==> config.mk <==
export PLATFORM = asap7
export DESIGN_NAME = seq_multiplier_flat
export DESIGN_NICKNAME = d
export VERILOG_FILES = /design/src/rtl/seq_multiplier_if.sv /design/src/rtl/seq_multiplier.sv /design/src/flat_wrapper.sv
export SDC_FILE = /design/constraint.sdc
export NUM_CORES = 1
export LEC_CHECK = 0
export BUFFER_PORTS_ARGS = -buffer_cell BUFx2_ASAP7_75t_R
export CORE_MARGIN = 1
export CORE_UTILIZATION = 42
export CORNER = WC
export DETAILED_ROUTE_END_ITERATION = 10
export PLACE_DENSITY_LB_ADDON = 0.12
export SLEW_MARGIN = 20
export SYNTH_ARGS = -nofsm -noshare
export SYNTH_HDL_FRONTEND = slang
export SYNTH_SLANG_ARGS = --single-unit
export TNS_END_PERCENT = 30
==> constraint.sdc <==
# times in ps, capacitances in fF
create_clock -name clk -period 2470 [get_ports clk]
set_input_delay 247 -clock clk [delete_from_list [all_inputs] [get_ports clk]]
set_output_delay 247 -clock clk [all_outputs]
set_load 3 [all_outputs]
==> src/rtl/seq_multiplier_if.sv <==
// Handshake and data bundle for the sequential multiplier.
// The master drives requests (start, operands, mode) and the slave returns
// status and the result.
interface seq_multiplier_if #(
   parameter int WIDTH = 8
);
   logic                 start;
   logic                 signed_mode;
   logic [WIDTH-1:0]     a;
   logic [WIDTH-1:0]     b;
   logic                 busy;
   logic                 done;
   logic [2*WIDTH-1:0]   product;

   modport master (
      output start, signed_mode, a, b,
      input  busy, done, product
   );

   modport slave (
      input  start, signed_mode, a, b,
      output busy, done, product
   );
endinterface

==> src/rtl/seq_multiplier.sv <==
// Radix-2 shift-add multiplier, one multiplier bit per clock.
// Signed operands are reduced to magnitudes at capture.
// The sign is re-applied to the final accumulator when the product is loaded.
// Latency is fixed at WIDTH cycles in CALC plus one DONE cycle.
module seq_multiplier #(
   parameter int WIDTH = 8
) (
   input  logic            clk,
   input  logic            rst_n,
   seq_multiplier_if.slave bus
);

   localparam int CW = (WIDTH > 1) ? $clog2(WIDTH) : 1;
   localparam logic [CW-1:0] LAST = CW'(WIDTH - 1);

   typedef enum logic [1:0] {
      IDLE = 2'd0,
      CALC = 2'd1,
      DONE = 2'd2
   } state_e;

   state_e               state_q,   state_d;
   logic [2*WIDTH-1:0]   mcand_q,   mcand_d;    // multiplicand magnitude, pre-shifted
   logic [WIDTH-1:0]     mplier_q,  mplier_d;   // multiplier magnitude, consumed LSB first
   logic [2*WIDTH-1:0]   acc_q,     acc_d;
   logic [CW-1:0]        cnt_q,     cnt_d;
   logic                 neg_q,     neg_d;      // signed mode AND operand signs differ
   logic                 busy_q,    busy_d;
   logic                 done_q,    done_d;
   logic [2*WIDTH-1:0]   product_q, product_d;

   logic [2*WIDTH-1:0]   addend;
   logic [2*WIDTH-1:0]   acc_sum;

   // Magnitude of a possibly signed operand.
   // The most negative value maps to 2^(WIDTH-1), which still fits unsigned.
   function automatic logic [WIDTH-1:0] mag(input logic [WIDTH-1:0] v, input logic sm);
      return (sm && v[WIDTH-1]) ? (~v + WIDTH'(1)) : v;
   endfunction

   // Next-state and datapath: capture in IDLE, accumulate in CALC, one-cycle DONE.
   always_comb begin
      state_d   = state_q;
      mcand_d   = mcand_q;
      mplier_d  = mplier_q;
      acc_d     = acc_q;
      cnt_d     = cnt_q;
      neg_d     = neg_q;
      busy_d    = busy_q;
      done_d    = 1'b0;
      product_d = product_q;

      addend  = mplier_q[0] ? mcand_q : '0;
      acc_sum = acc_q + addend;

      case (state_q)
         IDLE: begin
            busy_d = 1'b0;
            if (bus.start) begin
               mcand_d  = {{WIDTH{1'b0}}, mag(bus.a, bus.signed_mode)};
               mplier_d = mag(bus.b, bus.signed_mode);
               neg_d    = bus.signed_mode & (bus.a[WIDTH-1] ^ bus.b[WIDTH-1]);
               acc_d    = '0;
               cnt_d    = '0;
               busy_d   = 1'b1;
               state_d  = CALC;
            end
         end
         CALC: begin
            acc_d    = acc_sum;
            mcand_d  = mcand_q << 1;
            mplier_d = mplier_q >> 1;
            cnt_d    = cnt_q + CW'(1);
            if (cnt_q == LAST) begin
               // Last bit: the sum already contains every partial product.
               product_d = neg_q ? (~acc_sum + (2*WIDTH)'(1)) : acc_sum;
               cnt_d     = '0;
               busy_d    = 1'b0;
               done_d    = 1'b1;
               state_d   = DONE;
            end
         end
         DONE: begin
            // Start requests here are dropped, not queued.
            busy_d  = 1'b0;
            state_d = IDLE;
         end
         default: begin
            busy_d  = 1'b0;
            state_d = IDLE;
         end
      endcase
   end

   // State and registered outputs; reset clears everything including the result.
   always_ff @(posedge clk or negedge rst_n) begin
      if (!rst_n) begin
         state_q   <= IDLE;
         mcand_q   <= '0;
         mplier_q  <= '0;
         acc_q     <= '0;
         cnt_q     <= '0;
         neg_q     <= 1'b0;
         busy_q    <= 1'b0;
         done_q    <= 1'b0;
         product_q <= '0;
      end else begin
         state_q   <= state_d;
         mcand_q   <= mcand_d;
         mplier_q  <= mplier_d;
         acc_q     <= acc_d;
         cnt_q     <= cnt_d;
         neg_q     <= neg_d;
         busy_q    <= busy_d;
         done_q    <= done_d;
         product_q <= product_d;
      end
   end

   assign bus.busy    = busy_q;
   assign bus.done    = done_q;
   assign bus.product = product_q;

endmodule

==> src/flat_wrapper.sv <==
// flat-port wrapper written by rule: the top's interface ports become plain ports
module seq_multiplier_flat 
#(
   parameter int WIDTH = 8
)
  (clk, rst_n, bus_start, bus_signed_mode, bus_a, bus_b, bus_busy, bus_done, bus_product);
  seq_multiplier_if #(.WIDTH(WIDTH)) bus_i ();
  input  logic clk;
  input  logic rst_n;
  input wire logic [$bits(bus_i.start)-1:0] bus_start;
  input wire logic [$bits(bus_i.signed_mode)-1:0] bus_signed_mode;
  input wire logic [$bits(bus_i.a)-1:0] bus_a;
  input wire logic [$bits(bus_i.b)-1:0] bus_b;
  output wire logic [$bits(bus_i.busy)-1:0] bus_busy;
  output wire logic [$bits(bus_i.done)-1:0] bus_done;
  output wire logic [$bits(bus_i.product)-1:0] bus_product;
  assign bus_i.start = bus_start;
  assign bus_i.signed_mode = bus_signed_mode;
  assign bus_i.a = bus_a;
  assign bus_i.b = bus_b;
  assign bus_busy = bus_i.busy;
  assign bus_done = bus_i.done;
  assign bus_product = bus_i.product;
  seq_multiplier #(.WIDTH(WIDTH)) u_core (.clk(clk), .rst_n(rst_n), .bus(bus_i));
endmodule
# Word level (Yosys, flattened, before mapping)
# Cells that the tools add are included.
[word_totals]
word_cells = 52
mem_bits_ro = 0
ram_bits = 0
mem_count = 0
latch_bits = 0
regBits = 64
out_inout_bits = 18
inputBits = 20
[classes]
n_eq_ne = 4
n_bitwise = 5
shift = 0
add_sub_neg = 5
n_div = 0
reduce_logical = 8
n_mux = 21
order_cmp = 0
mul = 0
[ops]
columns = ["op", "n"]
rows = [
  ["16-bit 2-to-1 mux", 4],
  ["16-bit one-hot mux with 2 select lines", 2],
  ["8-bit 2-to-1 mux", 3],
  ["16-bit by 1-bit adder with 16-bit output (second input constant)", 1],
  ["16-bit adder", 1],
  ["8-bit by 1-bit adder with 8-bit output (second input constant)", 2],
  ["16-bit inverter", 1],
  ["8-bit inverter", 2],
  ["8-bit one-hot mux with 2 select lines", 1],
  ["2-bit AND reduction", 4],
  ["3-bit 2-to-1 mux", 2],
  ["3-bit one-hot mux with 2 select lines", 1],
  ["1-bit 2-to-1 mux", 4],
  ["2-bit 2-to-1 mux", 2],
  ["2-bit one-hot mux with 2 select lines", 1],
  ["3-bit by 1-bit adder with 3-bit output (second input constant)", 1],
  ["3-bit equality test (second input constant)", 1],
  ["2-bit by 1-bit equality test with 1-bit output (second input constant)", 1],
  ["1-bit logical AND", 2],
  ["2-bit zero test", 1],
  ["2-bit by 1-bit inequality test with 1-bit output (second input constant)", 1],
  ["2-bit inequality test (second input constant)", 1],
  ["1-bit one-hot mux with 2 select lines", 1],
  ["2-bit nonzero test", 1],
  ["2 further kinds", 2],
]

# Depth between registers and ports, before layout
# Gate-level depths: netlist of run 1.
[depth]
ltp_word = 5
mapped_depth = 18
mapped_depth_nobuf = 14

# Worst setup path before layout of run 1
# Ideal clock, no wire load.
[synth_timing]
path_kind = "register to register"
from = "register u_core.mplier_q[0]"
to = "register u_core.product_q[12] (netlist: u_core.bus.product[12])"
t_required_ps = 2435.3
slack_ps = 1582.8
n_path_buf = 6
stages_incl_launch_ff = 19
setup_ps = 34.7
synth_period_minus_slack_ps = 887.2
arrival_ps = 852.5
path_cell_list = "DFFASRHQNx1 > BUFx6f > BUFx6f > BUFx2 > BUFx2 > OR2x2 > BUFx2 > FAx1 > INVx1 > OR4x1 > OA21x2 > AO32x1 > BUFx3 > AOI221x1 > AND3x1 > AND5x1 > AO21x1 > XOR2x1 > AO21x1"
[synth_between]
elab_chain_len = 5
[synth_rtl]
columns = ["item", "line", "text"]
rows = [
  ["from (decl)", "seq_multiplier.sv:24", "logic [WIDTH-1:0] mplier_q, mplier_d;"],
  ["from (signal assigned)", "seq_multiplier.sv:110", "mplier_q <= mplier_d;"],
  ["16-bit 2-to-1 mux (*)", "seq_multiplier.sv:53", "addend = mplier_q[0] ? mcand_q : '0;"],
  ["16-bit adder (*)", "seq_multiplier.sv:54", "acc_sum = acc_q + addend;"],
  ["16-bit inverter", "seq_multiplier.sv:76", "product_d = neg_q ? (~acc_sum + (2*WIDTH)'(1)) : acc_sum;"],
  ["16-bit by 1-bit adder with 16-bit output", "seq_multiplier.sv:76", ""],
  ["16-bit 2-to-1 mux (*)", "seq_multiplier.sv:76", ""],
  ["to (signal assigned)", "seq_multiplier.sv:116", "product_q <= product_d;"],
  ["to (decl)", "seq_multiplier.sv:30", "logic [2*WIDTH-1:0] product_q, product_d;"],
]
# Mark *: on every way between the ends. The rest lies on a longest branch, timed or not.
# A chain may end at the register's enable or synchronous reset.

# Worst setup path after layout of run 1
[layout_timing]
from = "register u_core.mplier_q[0]"
to = "register u_core.product_q[14] (netlist: u_core.bus.product[14])"
# Same word-level chain as after synthesis.

==> flow_metrics.env, run 1 <==
export IMPL_outcome="finished, final reports clean"
export IMPL_finalSetupViolCount=0
export IMPL_ant_nets=0
export IMPL_cts_tree="built"
export IMPL_postCtsHoldBufs=0
export IMPL_synth_cell_types=47
export IMPL_power_per_cell_area_nw_per_um2=2710
export IMPL_htreeDepth=3
export IMPL_antenna_cells=0
export IMPL_synth_flop_cell="DFFASRHQNx1"
export IMPL_max_stage_delay_ps=185
export IMPL_clk_latency_ps=94
export IMPL_clkTransAtPathRegs_ps=36
export IMPL_io_buffers=37
export IMPL_fin_area_um2=82.6
export IMPL_hold_depth=1
export IMPL_slowest_stage="DFFASRHQNx1"
export IMPL_drc=0
export IMPL_ys_ff_latch=64
export IMPL_path_class="flip-flop to flip-flop"
export IMPL_cp_start_kind="flip-flop"
export IMPL_cp_depth=11
export IMPL_vdd_ir_drop_max_uv=741
export IMPL_track_usage_pct=7.93
export IMPL_first_pass_iters=4
export IMPL_grt_pass1_vias=4811
export IMPL_seq_area_frac_synth_pct=32.2
export IMPL_worst_setup_path_end_kind="flip-flop"
export IMPL_synth_comb_area_leader="compound AO/OA/AOI/OAI gates"
export IMPL_finalCritPeriodShare_pct=35.9
export IMPL_cts_resized=0
export IMPL_slew_violations=0
export IMPL_grt_max_degree=38
export IMPL_reg2reg_slack_ps=1582
export IMPL_dp_cells=702
export IMPL_m4_length_um=78
export IMPL_cap_violations=0
export IMPL_final_cells=720
export IMPL_syn_avg_cell_area_um2=0.138
export IMPL_wl_per_cell_um=2.04
export IMPL_root_buffer="BUFx4"
export IMPL_synth_fa_ha_area_share_pct=0.969
export IMPL_hold_viol=0
export IMPL_tns_ps=0
export IMPL_crit_buf_inv=1
export IMPL_worst_pin_slew_ps=238
export IMPL_highest_layer="M5"
export IMPL_cts_buffers=9
export IMPL_synth_compound_area_share_pct=26.8
export IMPL_drt_vias_per_instance=7.22
export IMPL_yosysTopAreaCell="DFFASRHQNx1"
export IMPL_wl_m3_um=791
export IMPL_post_route_cells_drive_above_1_share_pct=38.4
export IMPL_die_h_um=15.4
export IMPL_grt_pass1_wl_um=2380
export IMPL_area_delta_synth_final_pct=9.83
export IMPL_place_hpwl_um=1090
export IMPL_fmax_ghz=1.13
export IMPL_drt_iter0_drc=124
export IMPL_arrival_ps=955
export IMPL_leakage_nw=777
export IMPL_hold_class="flip-flop to flip-flop"
export IMPL_die_area_um2=237
export IMPL_required_ps=2537
export IMPL_overflow=0
export IMPL_multi_input_area_um2=45.0
export IMPL_cts_setup_buffers=0
export IMPL_synth_xor_xnor_area_share_pct=13.3
export IMPL_fin_skew_ps=7.40
export IMPL_rsz0062_at_grt="false"
export IMPL_std_cell_rows=49
export IMPL_netlist_area_leader_share_pct=32.2
export IMPL_maxSlewHeadroom_pct=25.7
export IMPL_num_vias=5200
export IMPL_n_fill_cell=936
export IMPL_die_w_um=15.4
export IMPL_async_flop_share_pct=100
export IMPL_path_cells="BUFx2 -> OR2x2 -> XNOR2x2 -> OR5x1 -> OA221x2 -> AND2x2 -> AO31x2 -> OA211x2 -> OA21x2 -> XOR2x2 -> AO21x1"
export IMPL_ys_warn_count=1
export IMPL_routed_wl_um=1470
export IMPL_final_nets=638
export IMPL_io_pins=38
export IMPL_critPathMaxFanout=37
export IMPL_cts_buffer_depth=2
export IMPL_clock_sinks=64
export IMPL_fin_crit_ps=888
export IMPL_seq_area_um2=24.3
export IMPL_crit_family="simple AND/OR/NAND/NOR gates"
export IMPL_rr_worst_depth=11
export IMPL_gp_congestion=0.546
export IMPL_synth_area_top_cells="DFFASRHQNx1 (32%), XNOR2x2 (10%), OA21x2 (4.7%)"
export IMPL_start_util_pct=42.6
export IMPL_synthSimpleGateAreaFrac_pct=18.7
export IMPL_core_um2=176
export IMPL_place_area_um2=80.6
export IMPL_syn_area_um2=75.2
export IMPL_syn_instance_count=544
export IMPL_m2Wirelength_um=567
export IMPL_final_util_pct=46.8
-- flip-flops by register name (all words and copies together) (netlist names) --
signal,count
u_core.acc_q,16
u_core.bus.product,16
u_core.mcand_q,16
u_core.mplier_q,8
u_core.cnt_q,3
u_core.state_q,2
u_core.bus.busy,1
u_core.bus.done,1
u_core.neg_q,1
-- power by group --
group          internal [W]  switching (W)
logic             0.0000796      0.0000683
registers         0.0000396      0.0000187
clock network    0.00000721     0.00000990
total              0.000126      0.0000969
-- stage by stage --
stage / hold WS [ps] / worst slack [ps] / power, W
global route: 82.9 / 1558 / 0.000234
floorplan: 77.7 / 1583 / 0.000194
detailed placement: 80.9 / 1587 / 0.000208
global placement: 80.9 / 1596 / 0.000206
CTS: 80.5 / 1585 / 0.000225
finish: 81.4 / 1582 / 0.000224
-- layout by cell type, fill, tap and decap left out, types with 2 or more instances in the layout --
cell type | Yosys | final
AOI21x1 | 10 | 10
OR4x1 | 13 | 13
BUFx4 | 0 | 9
OAI21x1 | 16 | 16
XNOR2x2 | 48 | 48
AO32x1 | 9 | 9
AO221x1 | 14 | 14
OA33x2 | 2 | 2
INVx4 | 2 | 2
XOR2x2 | 9 | 9
AO31x2 | 4 | 4
AO211x2 | 2 | 2
AO22x1 | 2 | 2
OA222x2 | 4 | 4
OR3x1 | 22 | 22
AND3x1 | 22 | 22
OR5x1 | 6 | 6
MAJx2 | 4 | 4
OA31x2 | 2 | 2
NOR2x1 | 16 | 16
DFFASRHQNx1 | 64 | 64
OR2x2 | 23 | 23
AND5x1 | 3 | 3
TIEHIx1 | 1 | 64
AND2x2 | 24 | 24
AO21x1 | 25 | 25
OAI22x1 | 20 | 20
OA21x2 | 35 | 35
BUFx2 | 42 | 41
INVx5 | 0 | 3
OA211x2 | 12 | 12
XNOR2x1 | 4 | 4
INVx3 | 0 | 3
NAND2x1 | 16 | 16
INVx1 | 50 | 50
-- final cells by class --
| class | instances | share of cell area [%] |
|---|---|---|
| Clock buffer | 10 | 1.32 |
| Clock inverter | 6 | 0.635 |
| Inverter | 52 | 2.86 |
| Multi-Input combinational cell | 380 | 54.4 |
| Sequential cell | 64 | 29.4 |
| Tap cell | 98 | 3.46 |
| Tie cell | 64 | 3.39 |
| Timing Repair Buffer | 46 | 4.57 |
-- path summary, 6_finish.rpt --
path | from | end
max | u_core.mplier_q[0]$_DFFE_PN0P_ | u_core.bus.product[14]$_DFFE_PN0P_
min | u_core.mplier_q[2]$_DFFE_PN0P_ | u_core.mplier_q[2]$_DFFE_PN0P_
max reg2reg | u_core.mplier_q[0]$_DFFE_PN0P_ | u_core.bus.product[14]$_DFFE_PN0P_
min reg2reg | u_core.mplier_q[2]$_DFFE_PN0P_ | u_core.mplier_q[2]$_DFFE_PN0P_
max in group asynchronous | rst_n | u_core.acc_q[3]$_DFFE_PN0P_
min in group asynchronous | rst_n | u_core.state_q[1]$_DFFE_PN0P_
-- cell families after synthesis --
family,count (synthesis)
xor+xnor,62
simple gates,151
compound gates,162
buf+inv,99
other cells,1
flops,64
fa+ha+maj,5
-- per-layer routing --
layer	up-vias	track usage [%]
M3	194	17.1
M4	28	1.74
M2	2986	17.1
M1	1992	-
M6	0	0
M7	-	0
M5	0	2.39
-- Yosys cell counts (all sizes together), types with 13 or more instances --
| library cell | count |
|---|---|
| AND2 | 25 |
| AND3 | 23 |
| AO21 | 25 |
| AO221 | 14 |
| BUF | 47 |
| DFFASRHQN | 64 |
| INV | 52 |
| NAND2 | 16 |
| NOR2 | 17 |
| OA21 | 35 |
| OAI21 | 16 |
| OAI22 | 20 |
| OR2 | 23 |
| OR3 | 22 |
| OR4 | 13 |
| XNOR2 | 52 |
(Power assumes the default switching activity.)
==> run 2: changes to the inputs <==
--- a/config.mk
+++ b/config.mk
@@ -5,6 +5,7 @@
 export SDC_FILE = /design/constraint.sdc
 export NUM_CORES = 1
 export LEC_CHECK = 0
+export ABC_AREA = 1
 export BUFFER_PORTS_ARGS = -buffer_cell BUFx2_ASAP7_75t_R
 export CORE_MARGIN = 1
 export CORE_UTILIZATION = 42
==> constraint.sdc (replaced) <==
# times in ps, capacitances in fF
create_clock -name clk -period 890 [get_ports clk]
set_input_delay 89 -clock clk [delete_from_list [all_inputs] [get_ports clk]]
set_output_delay 89 -clock clk [all_outputs]
set_load 3 [all_outputs]
==> run 2 against run 1 <==
Setup slack lost 1500 ps; combinational power grew to 2.6 times the previous value; maximum frequency grew 16%; highest routed layer unchanged; hold slack lost 70 ps; clock skew shrank 0.90 ps; core utilization grew 0.18 points; register-to-register slack lost 1500 ps; sequential cell count is the same; synthesized cell count grew 15%; routed wire length grew 2.0%; largest power group unchanged.
==> flow_metrics.env, run 2 <==
export IMPL_place_hpwl_um=1180
export IMPL_synth_cell_types=37
export IMPL_seq_area_um2=24.3
export IMPL_synth_flop_cell="DFFASRHQNx1"
export IMPL_antenna_cells=0
export IMPL_ys_ff_latch=64
export IMPL_cts_buffer_depth=2
export IMPL_root_buffer="BUFx4"
export IMPL_htreeDepth=3
export IMPL_hold_viol=0
export IMPL_finalSetupViolCount=0
export IMPL_slowest_stage="DFFASRHQNx1"
export IMPL_cap_violations=0
export IMPL_seq_area_frac_synth_pct=30.6
export IMPL_drc=0
export IMPL_die_w_um=15.7
export IMPL_critPathMaxFanout=25
export IMPL_outcome="finished, final reports clean"
export IMPL_routed_wl_um=1500
export IMPL_core_um2=184
export IMPL_hold_class="input port to asynchronous set/reset pin"
export IMPL_post_route_cells_drive_above_1_share_pct=19.1
export IMPL_synth_area_top_cells="DFFASRHQNx1 (31%), NOR2x1 (7.8%), AOI21x1 (6.9%)"
export IMPL_grt_max_degree=40
export IMPL_max_stage_delay_ps=119
export IMPL_cts_setup_buffers=0
export IMPL_overflow=0
export IMPL_cts_tree="built"
export IMPL_rr_worst_depth=12
export IMPL_maxSlewHeadroom_pct=28.2
export IMPL_worst_pin_slew_ps=230
export IMPL_arrival_ps=828
export IMPL_syn_avg_cell_area_um2=0.126
export IMPL_leakage_nw=782
export IMPL_start_util_pct=43.0
export IMPL_async_flop_share_pct=100
export IMPL_synth_most_common_cell="INVx1"
export IMPL_rsz0062_at_grt="false"
export IMPL_track_usage_pct=7.73
export IMPL_path_class="flip-flop to flip-flop"
export IMPL_n_fill_cell=1024
export IMPL_clk_latency_ps=92
export IMPL_cp_common_cell="OAI21x1"
export IMPL_clkTransAtPathRegs_ps=33
export IMPL_r2r_start="u_core.mplier_q[0]$_DFFE_PN0P_"
export IMPL_required_ps=953
export IMPL_multi_input_area_um2=46.5
export IMPL_die_h_um=15.7
export IMPL_worst_setup_path_end_kind="flip-flop"
export IMPL_grt_pass1_wl_um=2450
export IMPL_gp_congestion=0.541
export IMPL_r2r_end="u_core.bus.product[15]$_DFFE_PN0P_"
export IMPL_fin_skew_ps=6.51
export IMPL_slew_violations=0
export IMPL_netlist_top_cells_count="INVx1 (112), NOR2x1 (71), DFFASRHQNx1 (64)"
export IMPL_drt_vias_per_instance=6.63
export IMPL_cts_resized=0
export IMPL_fin_crit_ps=765
export IMPL_final_nets=728
export IMPL_io_pins=38
export IMPL_area_delta_synth_final_pct=9.34
export IMPL_cts_buffers=9
export IMPL_crit_family="compound AO/OA/AOI/OAI gates"
export IMPL_crit_buf_inv=1
export IMPL_clock_sinks=64
export IMPL_reg2reg_slack_ps=125
export IMPL_vdd_ir_drop_max_uv=1350
export IMPL_first_pass_iters=3
export IMPL_io_buffers=37
export IMPL_syn_instance_count=627
export IMPL_syn_area_um2=79.3
export IMPL_yosysTopAreaCell="DFFASRHQNx1"
export IMPL_fmax_ghz=1.31
export IMPL_power_per_cell_area_nw_per_um2=6590
export IMPL_num_vias=5380
export IMPL_final_util_pct=47.0
export IMPL_finalCritPeriodShare_pct=86.0
export IMPL_grt_pass1_vias=4943
export IMPL_postCtsHoldBufs=0
export IMPL_die_area_um2=248
export IMPL_layout_commonest_cell="INVx1"
export IMPL_ys_warn_count=1
export IMPL_tns_ps=0
export IMPL_std_cell_rows=50
export IMPL_cp_start_kind="flip-flop"
export IMPL_netlist_area_leader_share_pct=30.6
export IMPL_ant_nets=0
export IMPL_final_cell_mix="INVx1 (112), NOR2x1 (71), DFFASRHQNx1 (64), TIEHIx1 (64), NAND2x1 (53)"
export IMPL_wl_per_cell_um=1.85
export IMPL_drt_iter0_drc=88
export IMPL_path_cells="BUFx3 -> OAI21x1 -> NAND2x1 -> OAI21x1 -> AOI21x1 -> XNOR2x2 -> OAI21x1 -> NAND3x2 -> NOR3x1 -> AOI21x1 -> OAI21x1 -> NAND2x2"
## run 2: metrics by stage
stage / total power [W] / area (um^2) / instances / setup slack (ps) / hold WS [ps]
floorplan: 0.000496 / 82.0 / 690 / 166 / 60.8
global placement: 0.000520 / 84.9 / 796 / 129 / 82.0
detailed placement: 0.000523 / 84.9 / 796 / 123 / 83.4
CTS: 0.000576 / 86.7 / 811 / 120 / 12.0
global route: 0.000601 / 86.7 / 811 / 86.2 / 8.15
finish: 0.000572 / 86.7 / 811 / 125 / 11.8
## run 2: worst max-delay path by stage
stage                                               from  depth (start not counted)                            endpoint  slack, ps
after CTS                 u_core.mplier_q[0]$_DFFE_PN0P_                         14  u_core.bus.product[15]$_DFFE_PN0P_        120
after global routing      u_core.mplier_q[0]$_DFFE_PN0P_                         14  u_core.bus.product[15]$_DFFE_PN0P_         86
final                     u_core.mplier_q[0]$_DFFE_PN0P_                         12  u_core.bus.product[15]$_DFFE_PN0P_        125
after floorplan           u_core.mplier_q[0]$_DFFE_PN0P_                         16  u_core.bus.product[10]$_DFFE_PN0P_        166
after detailed placement  u_core.mplier_q[0]$_DFFE_PN0P_                         12  u_core.bus.product[15]$_DFFE_PN0P_        123
after global placement    u_core.mplier_q[0]$_DFFE_PN0P_                         12  u_core.bus.product[15]$_DFFE_PN0P_        129
## run 2: where the power goes
group          total [W]  switching, W  internal, W
Combinational   0.000384      0.000231     0.000153
Sequential      0.000135     0.0000301     0.000104
Clock          0.0000526     0.0000239    0.0000287
## run 2: worst register-to-register path, stage delays in order (launching register included)
cell	delay (ps)
DFFASRHQNx1	119
BUFx3	98
OAI21x1	91
NAND2x1	35
OAI21x1	71
AOI21x1	58
XNOR2x2	65
OAI21x1	34
NAND3x2	48
NOR3x1	43
AOI21x1	27
OAI21x1	23
NAND2x2	23
## run 2: layout make-up
type	instances	share of cell area (%)
multi-input combinational	409	53.7
sequential	64	28.0
inverter	114	5.80
timing repair buffer	45	3.82
tap	100	3.36
tie	64	3.23
clock buffer	14	2.02
clock inverter	1	0.101
## run 2: metal layers
layer  vias to the layer above  global-route usage, %  wire [um]
M1                        2120                      -          -
M2                        3002                   18.8        620
M3                         232                   15.1        737
M4                          26                   2.25        116
M5                           0                   1.61         25
M6                           0                      0          0
M7                           -                      0          0
## run 2: kinds of logic after synthesis
logic type | count (synthesis) | synth area share (%)
xor gates and xnor gates | 28 | 5.70
and+or+nand+nor | 189 | 25.4
buffers and inverters | 153 | 10.6
AOI/OAI and AO/OA | 191 | 27.3
adders and majority gates | 1 | 0.257
other | 1 | 0.0552
DFF | 64 | 30.6
==> run 3: changes to the inputs <==
--- a/config.mk
+++ b/config.mk
@@ -7,7 +7,7 @@
 export LEC_CHECK = 0
 export ABC_AREA = 1
 export BUFFER_PORTS_ARGS = -buffer_cell BUFx2_ASAP7_75t_R
-export CORE_MARGIN = 1
+export CORE_ASPECT_RATIO = 2
 export CORE_UTILIZATION = 42
 export CORNER = WC
 export DETAILED_ROUTE_END_ITERATION = 10
==> run 3 against run 2 <==
Setup slack gained 19 ps; count of clock-buffer cells in the layout shrank 1; critical path depth is the same; routed wire length shrank 0.53%; sequential cell count is the same; maximum frequency grew 2.5%; cell area grew 1.5%; core utilization grew 0.47 points; combinational power is essentially flat; sequential power is essentially flat; largest power group unchanged.
==> flow_metrics.env, run 3 (synthesis gave the netlist of run 2 again) <==
export IMPL_rsz0062_at_grt="false"
export IMPL_power_per_cell_area_nw_per_um2=6490
export IMPL_worst_setup_path_end_kind="flip-flop"
export IMPL_place_area_um2=86.2
export IMPL_m4_length_um=75
export IMPL_power_w=0.000571
export IMPL_die_area_um2=251
export IMPL_startpoint="u_core.mplier_q[0]$_DFFE_PN0P_"
export IMPL_place_hpwl_um=1240
export IMPL_grt_pass1_vias=5173
export IMPL_required_ps=954
export IMPL_first_pass_iters=3
export IMPL_rr_worst_depth=12
export IMPL_final_nets=729
export IMPL_setup_ws_ps=143
export IMPL_path_class="flip-flop to flip-flop"
export IMPL_fin_area_um2=88.0
export IMPL_start_util_pct=42.8
export IMPL_multi_input_area_um2=46.5
export IMPL_tns_ps=0
export IMPL_grt_pass1_wl_um=2460
export IMPL_r2r_start="u_core.mplier_q[0]$_DFFE_PN0P_"
export IMPL_wl_per_cell_um=1.75
export IMPL_m2Wirelength_um=493
export IMPL_r2r_end="u_core.bus.product[15]$_DFFE_PN0P_"
export IMPL_slew_violations=0
export IMPL_leakage_nw=784
export IMPL_layout_commonest_cell="INVx1"
export IMPL_cap_violations=0
export IMPL_cts_resized=0
export IMPL_fin_skew_ps=6.30
export IMPL_wl_m3_um=895
export IMPL_root_buffer="BUFx4"
export IMPL_routed_wl_um=1490
export IMPL_hold_viol=0
export IMPL_post_route_cells_drive_above_1_share_pct=19.1
export IMPL_antenna_cells=0
export IMPL_drt_vias_per_instance=6.09
export IMPL_place_ws_ps=143
export IMPL_critPathMaxFanout=25
export IMPL_reg2reg_slack_ps=143
export IMPL_grt_max_degree=40
export IMPL_die_w_um=11.7
export IMPL_track_usage_pct=7.69
export IMPL_overflow=0
export IMPL_io_buffers=37
export IMPL_io_pins=38
export IMPL_clkTransAtPathRegs_ps=33
export IMPL_cts_tree="built"
export IMPL_finalSetupViolCount=0
export IMPL_seq_area_um2=24.3
export IMPL_crit_path_end="u_core.bus.product[15]$_DFFE_PN0P_"
export IMPL_outcome="finished, final reports clean"
export IMPL_maxSlewHeadroom_pct=36.3
export IMPL_drc=0
export IMPL_gp_congestion=0.575
export IMPL_std_cell_rows=71
export IMPL_postCtsHoldBufs=0
export IMPL_vdd_ir_drop_max_uv=1690
export IMPL_drt_iter0_drc=75
export IMPL_finalCritPeriodShare_pct=83.9
export IMPL_die_h_um=21.4
export IMPL_n_fill_cell=1023
export IMPL_arrival_ps=811
export IMPL_fin_crit_ps=747
export IMPL_final_util_pct=47.5
export IMPL_htreeDepth=3
export IMPL_num_vias=5193
export IMPL_fmax_ghz=1.34
export IMPL_clock_sinks=64
export IMPL_core_um2=185
export IMPL_worst_pin_slew_ps=204
export IMPL_area_delta_synth_final_pct=11.0
export IMPL_cts_buffers=9
export IMPL_cts_setup_buffers=0
export IMPL_clk_latency_ps=92
export IMPL_ant_nets=0
export IMPL_cts_buffer_depth=2
export IMPL_cp_start_kind="flip-flop"
export IMPL_final_cell_mix="INVx1 (112), NOR2x1 (71), DFFASRHQNx1 (64), TIEHIx1 (64), NAND2x1 (53)"
export IMPL_hold_class="input port to asynchronous set/reset pin"
-- run 3: cell type report --
cell class,instances,share of cell area [%]
multi-input combinational,409,52.9
sequential,64,27.6
inverter,114,5.72
tap,142,4.71
timing repair buffer,46,3.88
tie,64,3.18
clock buffer,13,1.94
clock inverter,1,0.0994
-- run 3: routing by layer --
metal	global-route usage, %	share of wire, %	vias to the layer above
M1	-	-	2121
M2	14.2	33	2939
M3	18.7	60	112
M4	1.77	5.0	21
M5	1.98	1.8	0
M6	0	0	0
M7	0	0	-
-- run 3: worst max-delay path, stage by stage, from the launching register on --
cell	delay [ps]
DFFASRHQNx1	119
BUFx5	87
OAI21x1	75
NAND2x1	33
OAI21x1	70
AOI21x1	57
XNOR2x2	64
OAI21x1	33
NAND3x2	54
NOR3x1	46
AOI21x1	26
OAI21x1	23
NAND2x2	23
-- run 3: how the worst min path moves through the flow --
stage / depth (start not counted) / from / end / slack [ps]
floorplan: 0 / rst_n / u_core.acc_q[0]$_DFFE_PN0P_ / 61
global placement: 1 / u_core.bus.product[6]$_DFFE_PN0P_ / u_core.bus.product[6]$_DFFE_PN0P_ / 82
detailed placement: 1 / u_core.bus.product[6]$_DFFE_PN0P_ / u_core.bus.product[6]$_DFFE_PN0P_ / 82
CTS: 1 / rst_n / u_core.bus.product[11]$_DFFE_PN0P_ / 15
global route: 1 / rst_n / u_core.bus.product[15]$_DFFE_PN0P_ / 16
finish: 1 / rst_n / u_core.bus.product[11]$_DFFE_PN0P_ / 15
-- run 3: power by group --
group | total (W) | switching, W | leakage (nW) | internal (W)
Clock | 0.0000524 | 0.0000238 | 32.3 | 0.0000286
Sequential | 0.000134 | 0.0000293 | 141 | 0.000104
Combinational | 0.000384 | 0.000230 | 610 | 0.000154
-- run 3: metrics by stage --
step	std cells	hold WS (ps)
final	853	15.4
after global routing	853	15.9
after CTS	853	15.0
after detailed placement	839	82.4
after global placement	839	82.2
after floorplan	690	60.8
